### src/rtl/cam_capture_pkg.sv
// Shared definitions for the camera capture path and its frame-buffer neighbours.
// Latency: n/a (types and constants only).
// Backpressure: n/a.
// Contents: capture FSM state encoding, default geometry, IMG_SIZE (the reserved black-pixel slot).
package cam_capture_pkg;

   typedef enum logic [1:0] {
      WAIT_VS    = 2'd0,
      WAIT_FRAME = 2'd1,
      CAPTURE    = 2'd2
   } state_t;

   localparam int AW_DEF     = 15;
   localparam int DW_DEF     = 12;
   localparam int WIDTH_DEF  = 160;
   localparam int HEIGHT_DEF = 120;

   // First address past the image; the buffer keeps it as the black pixel
   // and the VGA path reads it outside the active picture.
   localparam int IMG_SIZE = WIDTH_DEF * HEIGHT_DEF;

endpackage

### src/rtl/cam_capture_sync_edge.sv
// Rise/fall detector: one registered copy of a signal already in the clk domain.
// Latency: edges are combinational against the registered copy (same-cycle detect).
// Backpressure: none.
// Ports: clk, rst_n (async active-low), sig in; rise/fall single-cycle strobes out.
module sync_edge (
   input  logic clk,
   input  logic rst_n,
   input  logic sig,
   output logic rise,
   output logic fall
);

   logic prev;

   always_ff @(posedge clk or negedge rst_n) begin
      if (!rst_n) prev <= 1'b0;
      else        prev <= sig;
   end

   assign rise = sig & ~prev;
   assign fall = ~sig & prev;

endmodule

### src/rtl/cam_capture.sv
// OV7670 RGB444 byte-stream deserialiser and frame-buffer write-port driver.
// Latency: write strobe one clk_w after the second byte of a pixel; frame_done one clk_w after vsync rise.
// Backpressure: none; the buffer must accept one write per two clk_w cycles.
// Ports: clk_w, reset (async active-low), capture_en, vsync, href, px_data in;
//        addr_in/data_in/regwrite (buffer write port), frame_done/frame_err out.
module cam_capture
   import cam_capture_pkg::*;
#(
   parameter int AW     = AW_DEF,
   parameter int DW     = DW_DEF,
   parameter int WIDTH  = WIDTH_DEF,
   parameter int HEIGHT = HEIGHT_DEF
) (
   input  logic          clk_w,
   input  logic          reset,
   input  logic          capture_en,
   input  logic          vsync,
   input  logic          href,
   input  logic [7:0]    px_data,
   output logic [AW-1:0] addr_in,
   output logic [DW-1:0] data_in,
   output logic          regwrite,
   output logic          frame_done,
   output logic          frame_err
);

   localparam int CW = $clog2(WIDTH + 1);
   localparam int RW = $clog2(HEIGHT + 1);

   state_t        state;
   logic [CW-1:0] col;
   logic [RW-1:0] row;
   logic [AW-1:0] row_base;
   logic          phase;
   logic          err;
   logic [3:0]    red;

   logic vs_rise, vs_fall, href_fall, href_rise_unused;

   sync_edge u_vs_edge (
      .clk   (clk_w),
      .rst_n (reset),
      .sig   (vsync),
      .rise  (vs_rise),
      .fall  (vs_fall)
   );

   sync_edge u_href_edge (
      .clk   (clk_w),
      .rst_n (reset),
      .sig   (href),
      .rise  (href_rise_unused),
      .fall  (href_fall)
   );

   logic          col_open, row_open, eol, line_bad;
   logic [RW-1:0] row_after;

   assign col_open = (col < CW'(WIDTH));
   assign row_open = (row < RW'(HEIGHT));
   // vsync rising while href is still high closes the line in the same cycle.
   assign eol      = href_fall | (vs_rise & href);
   // Short line, dangling odd byte, or a line beyond the last row.
   assign line_bad = (col != CW'(WIDTH)) | phase | ~row_open;
   // Row count as it stands once this cycle's end-of-line is applied, so the
   // frame check sees the line check's effect first.
   assign row_after = (eol && row_open) ? row + RW'(1) : row;

   always_ff @(posedge clk_w or negedge reset) begin
      if (!reset) begin
         state      <= WAIT_VS;
         col        <= '0;
         row        <= '0;
         row_base   <= '0;
         phase      <= 1'b0;
         err        <= 1'b0;
         red        <= '0;
         addr_in    <= '0;
         data_in    <= '0;
         regwrite   <= 1'b0;
         frame_done <= 1'b0;
         frame_err  <= 1'b0;
      end else begin
         regwrite   <= 1'b0;
         frame_done <= 1'b0;
         case (state)
            // Wait for blanking so capture always starts on a whole frame.
            WAIT_VS: begin
               if (vsync) state <= WAIT_FRAME;
            end
            WAIT_FRAME: begin
               if (vs_fall && capture_en) begin
                  state    <= CAPTURE;
                  col      <= '0;
                  row      <= '0;
                  row_base <= '0;
                  phase    <= 1'b0;
                  err      <= 1'b0;
               end
            end
            CAPTURE: begin
               if (eol) begin
                  if (line_bad) err <= 1'b1;
                  col   <= '0;
                  phase <= 1'b0;
                  if (row_open) begin
                     row      <= row + RW'(1);
                     row_base <= row_base + AW'(WIDTH);
                  end
               end else if (href) begin
                  if (!phase) begin
                     red   <= px_data[3:0];
                     phase <= 1'b1;
                  end else begin
                     phase <= 1'b0;
                     // Guarding on both bounds keeps every write below IMG_SIZE.
                     if (col_open && row_open) begin
                        regwrite <= 1'b1;
                        addr_in  <= row_base + AW'(col);
                        data_in  <= DW'({red, px_data});
                     end else begin
                        err <= 1'b1;
                     end
                     if (col_open) col <= col + CW'(1);
                  end
               end
               if (vs_rise) begin
                  frame_done <= 1'b1;
                  frame_err  <= err | (eol & line_bad) | (row_after != RW'(HEIGHT));
                  state      <= WAIT_FRAME;
               end
            end
            default: state <= WAIT_VS;
         endcase
      end
   end

endmodule

### config.mk
export PLATFORM = asap7
export DESIGN_NAME = cam_capture
export DESIGN_NICKNAME = d
export VERILOG_FILES = /design/src/rtl/cam_capture_pkg.sv /design/src/rtl/cam_capture_sync_edge.sv /design/src/rtl/cam_capture.sv
export SDC_FILE = /design/constraint.sdc
export NUM_CORES = 1
export LEC_CHECK = 0
export BUFFER_PORTS_ARGS = -buffer_cell BUFx4_ASAP7_75t_R
export CORE_ASPECT_RATIO = 1.2
export CORE_MARGIN = 1
export CORE_UTILIZATION = 53
export CORNER = BC
export DETAILED_ROUTE_END_ITERATION = 8
export PLACE_DENSITY = 0.78
export SLEW_MARGIN = 20
export SYNTH_ARGS = -nofsm -noshare
export SYNTH_HDL_FRONTEND = slang
export SYNTH_SLANG_ARGS = --single-unit
export TNS_END_PERCENT = 50
### constraint.sdc
# times in ps, capacitances in fF
create_clock -name clk_w -period 210 [get_ports clk_w]
set_input_delay 52.5 -clock clk_w [delete_from_list [all_inputs] [get_ports clk_w]]
set_output_delay 52.5 -clock clk_w [all_outputs]
set_load 2 [all_outputs]
==> flow_summary.ini <==
[critical_path]
path_cells = OR4x2 -> BUFx3 -> NAND3x1 -> OA21x2 -> OR3x1 -> AND3x1
arrival_ps = 229
reg2reg_from = row[6]
cpPeakStageDelay_ps = 51
crit_slowest_cell = DFFASRHQNx1
crit_type = register to register
critPathLaunchType = register
r2r-end = row_base[11]
endpoint_kind = register
crit_fanout = 9
r2r_cells = 6
cp_top_family = simple AND/OR/NAND/NOR gates
worst-r2r-setup-slack_ps = 12
required_ps = 241
cp_num_buf_inv = 1

[sta]
fin_skew_ps = 3.73
hold-worst-slack_ps = 11.7
final-hold-violation-count = 0
fin_crit_ps = 198
period_share_pct = 94.4
rsz0062_at_grt = false
worst_pin_slew_ps = 115
fmax_mhz = 5040
relSlewSlack_pct = 64.1
setup_violations = 0
slew_viol_final = 0

[place]
dp.cells = 548
gp_congestion = 0.512
hpwl_um = 648
placed_cell_area_um2 = 61.8
io_buffers = 42

[power_and_ir_drop]
p_leak_nw = 36.7
ir_drop_uv = 4670
power_density_nw_per_um2 = 17100

[layout]
drive_above_1_share_pct = 33.1
area_growth_pct = 23.6
fin_nets = 494
fin_cells = 564
diodes = 0
final_area_um2 = 63.4

[die]
die_height_um = 12.8
die-area_um2 = 140
core_area_um2 = 93.8
std_cell_rows = 39
die_w_um = 11.0
pin_count = 43
start_util_pct = 54.7

[yosys]
ys_seq_area_share_pct = 48.0
synth.most_common_cell = DFFASRHQNx1
ys_seq_elements = 65
async_flop_share_pct = 100
ys_top_cells_by_count = 65 x DFFASRHQNx1, 53 x INVx1, 29 x AO21x1, 22 x OA21x2, 21 x NOR2x1
synth_ff_type = DFFASRHQNx1
avgSynthCellArea_um2 = 0.147
ys_types = 39
synthCells = 349
netlist_area_um2 = 51.3
synth_area_leader_cell = DFFASRHQNx1
synth.area.top_cells = DFFASRHQNx1 48%, AO21x1 4.9%, INVx1 4.5%
synth_top_area_share_pct = 48.0
synth_warnings = 1

[drt]
num_vias = 3434
drcViolationCount = 0
viasPerCell = 6.09
drt-pass1-iter-count = 4
dr.first_iter.drc_count = 126
ant_nets = 0
wl_per_cell_um = 1.52
wl_um = 855

[worst_hold_path]
whs_endpoint = u_href_edge.prev
whs_path_depth = 1
hold_start = href
hold_class = primary input to register

[clock_tree]
htreeDepth = 3
cts_buffers = 9
ctsResizeCount = 0
cts_sinks = 65
cts_root_buf = BUFx2
cts_setup_buffers = 0
path_clk_slew_ps = 23
ctsHoldBuffers = 0
cts_buffer_depth = 2
clock_latency_ps = 45
cts_tree = done

[job]
drv_cap = 0

[grt]
overflow = 0
grt_pass1_wl_um = 1460
grt_usage_pct = 7.91
grt_max_degree = 66
grt_pass1_vias = 3293

[outcome]
status = finished, final reports clean
## where the power goes
group / total, mW / internal (mW) / switching, mW / leakage, nW
logic: 0.304 / 0.162 / 0.143 / 28.2
clock network: 0.325 / 0.167 / 0.158 / 1.21
registers: 0.454 / 0.414 / 0.0408 / 7.27
total: 1.08 / 0.742 / 0.341 / 36.7
## final cells by class
class                      count  area, µm²
timing repair buffer          77       7.58
tap                           78       2.27
multi-input combinational    209       22.1
tie                           65       2.84
clock inverter                 1     0.0729
clock buffer                  15       1.56
inverter                      54       2.38
fill                         481       30.4
sequential                    65       24.6
## logic make-up (layout without fill, tap and decap cells)
| kind of cell | count (synthesis) | in the layout | share of synthesized area, % |
|---|---|---|---|
| buf+inv | 74 | 147 | 8.84 |
| xor+xnor | 12 | 12 | 3.75 |
| flops | 65 | 65 | 48.0 |
| simple gates | 108 | 108 | 20.1 |
| other cells | 1 | 65 | 0.0853 |
| compound gates | 89 | 89 | 19.2 |
## cells in the final DEF (no fill, tap or decap), types with 4 or more instances in the layout
| master | count |
|---|---|
| AND3x1 | 10 |
| XOR2x2 | 5 |
| NOR2x1 | 21 |
| BUFx6f | 4 |
| INVx1 | 53 |
| NAND2x1 | 17 |
| OAI21x1 | 16 |
| OR5x1 | 4 |
| OA21x2 | 22 |
| OR3x1 | 19 |
| AOI21x1 | 6 |
| AND2x2 | 13 |
| DFFASRHQNx1 | 65 |
| AO32x1 | 4 |
| OR2x2 | 7 |
| BUFx4 | 42 |
| BUFx2 | 11 |
| AND4x1 | 5 |
| XNOR2x2 | 7 |
| BUFx3 | 31 |
| TIEHIx1 | 65 |
| AO21x1 | 29 |
## metal layers
layer | vias to the layer above | global-route usage [%] | wire length, µm
M1 | 1357 | - | -
M2 | 1870 | 16.7 | 304
M3 | 171 | 16.6 | 451
M4 | 36 | 2.05 | 66
M5 | 0 | 3.41 | 32
M6 | 0 | 0 | 0
M7 | - | 0 | 0
## state kept, by name, summed over array words and instances (netlist names)
name / cells
state: 2
col: 8
frame_done: 1
addr_in: 15
phase: 1
err: 1
frame_err: 1
red: 4
row: 7
data_in: 12
u_vs_edge.prev: 1
row_base: 10
u_href_edge.prev: 1
regwrite: 1
## worst max path at each step
stage               start      endpoint  slack [ps]  cells after the start
4_1_cts            row[6]  row_base[11]          12                      6
6_report           row[6]  row_base[11]          12                      6
3_5_place_dp   capture_en        col[3]          -1                      7
3_3_place_gp   capture_en        col[3]        -0.2                      7
5_1_grt            row[6]  row_base[11]           7                      6
2_1_floorplan      row[3]    addr_in[4]           5                      7
## through the flow
step	setup TNS [ps]	setup WS [ps]	util [%]	power, mW
global route	0	6.71	67.6	1.12
CTS	0	12.4	67.6	1.09
detailed placement	-1.10	-1.10	65.9	0.770
finish	0	11.7	67.6	1.08
floorplan	0	4.66	-	0.676
global placement	-0.174	-0.174	65.9	0.765
(Power assumes the default switching activity.)
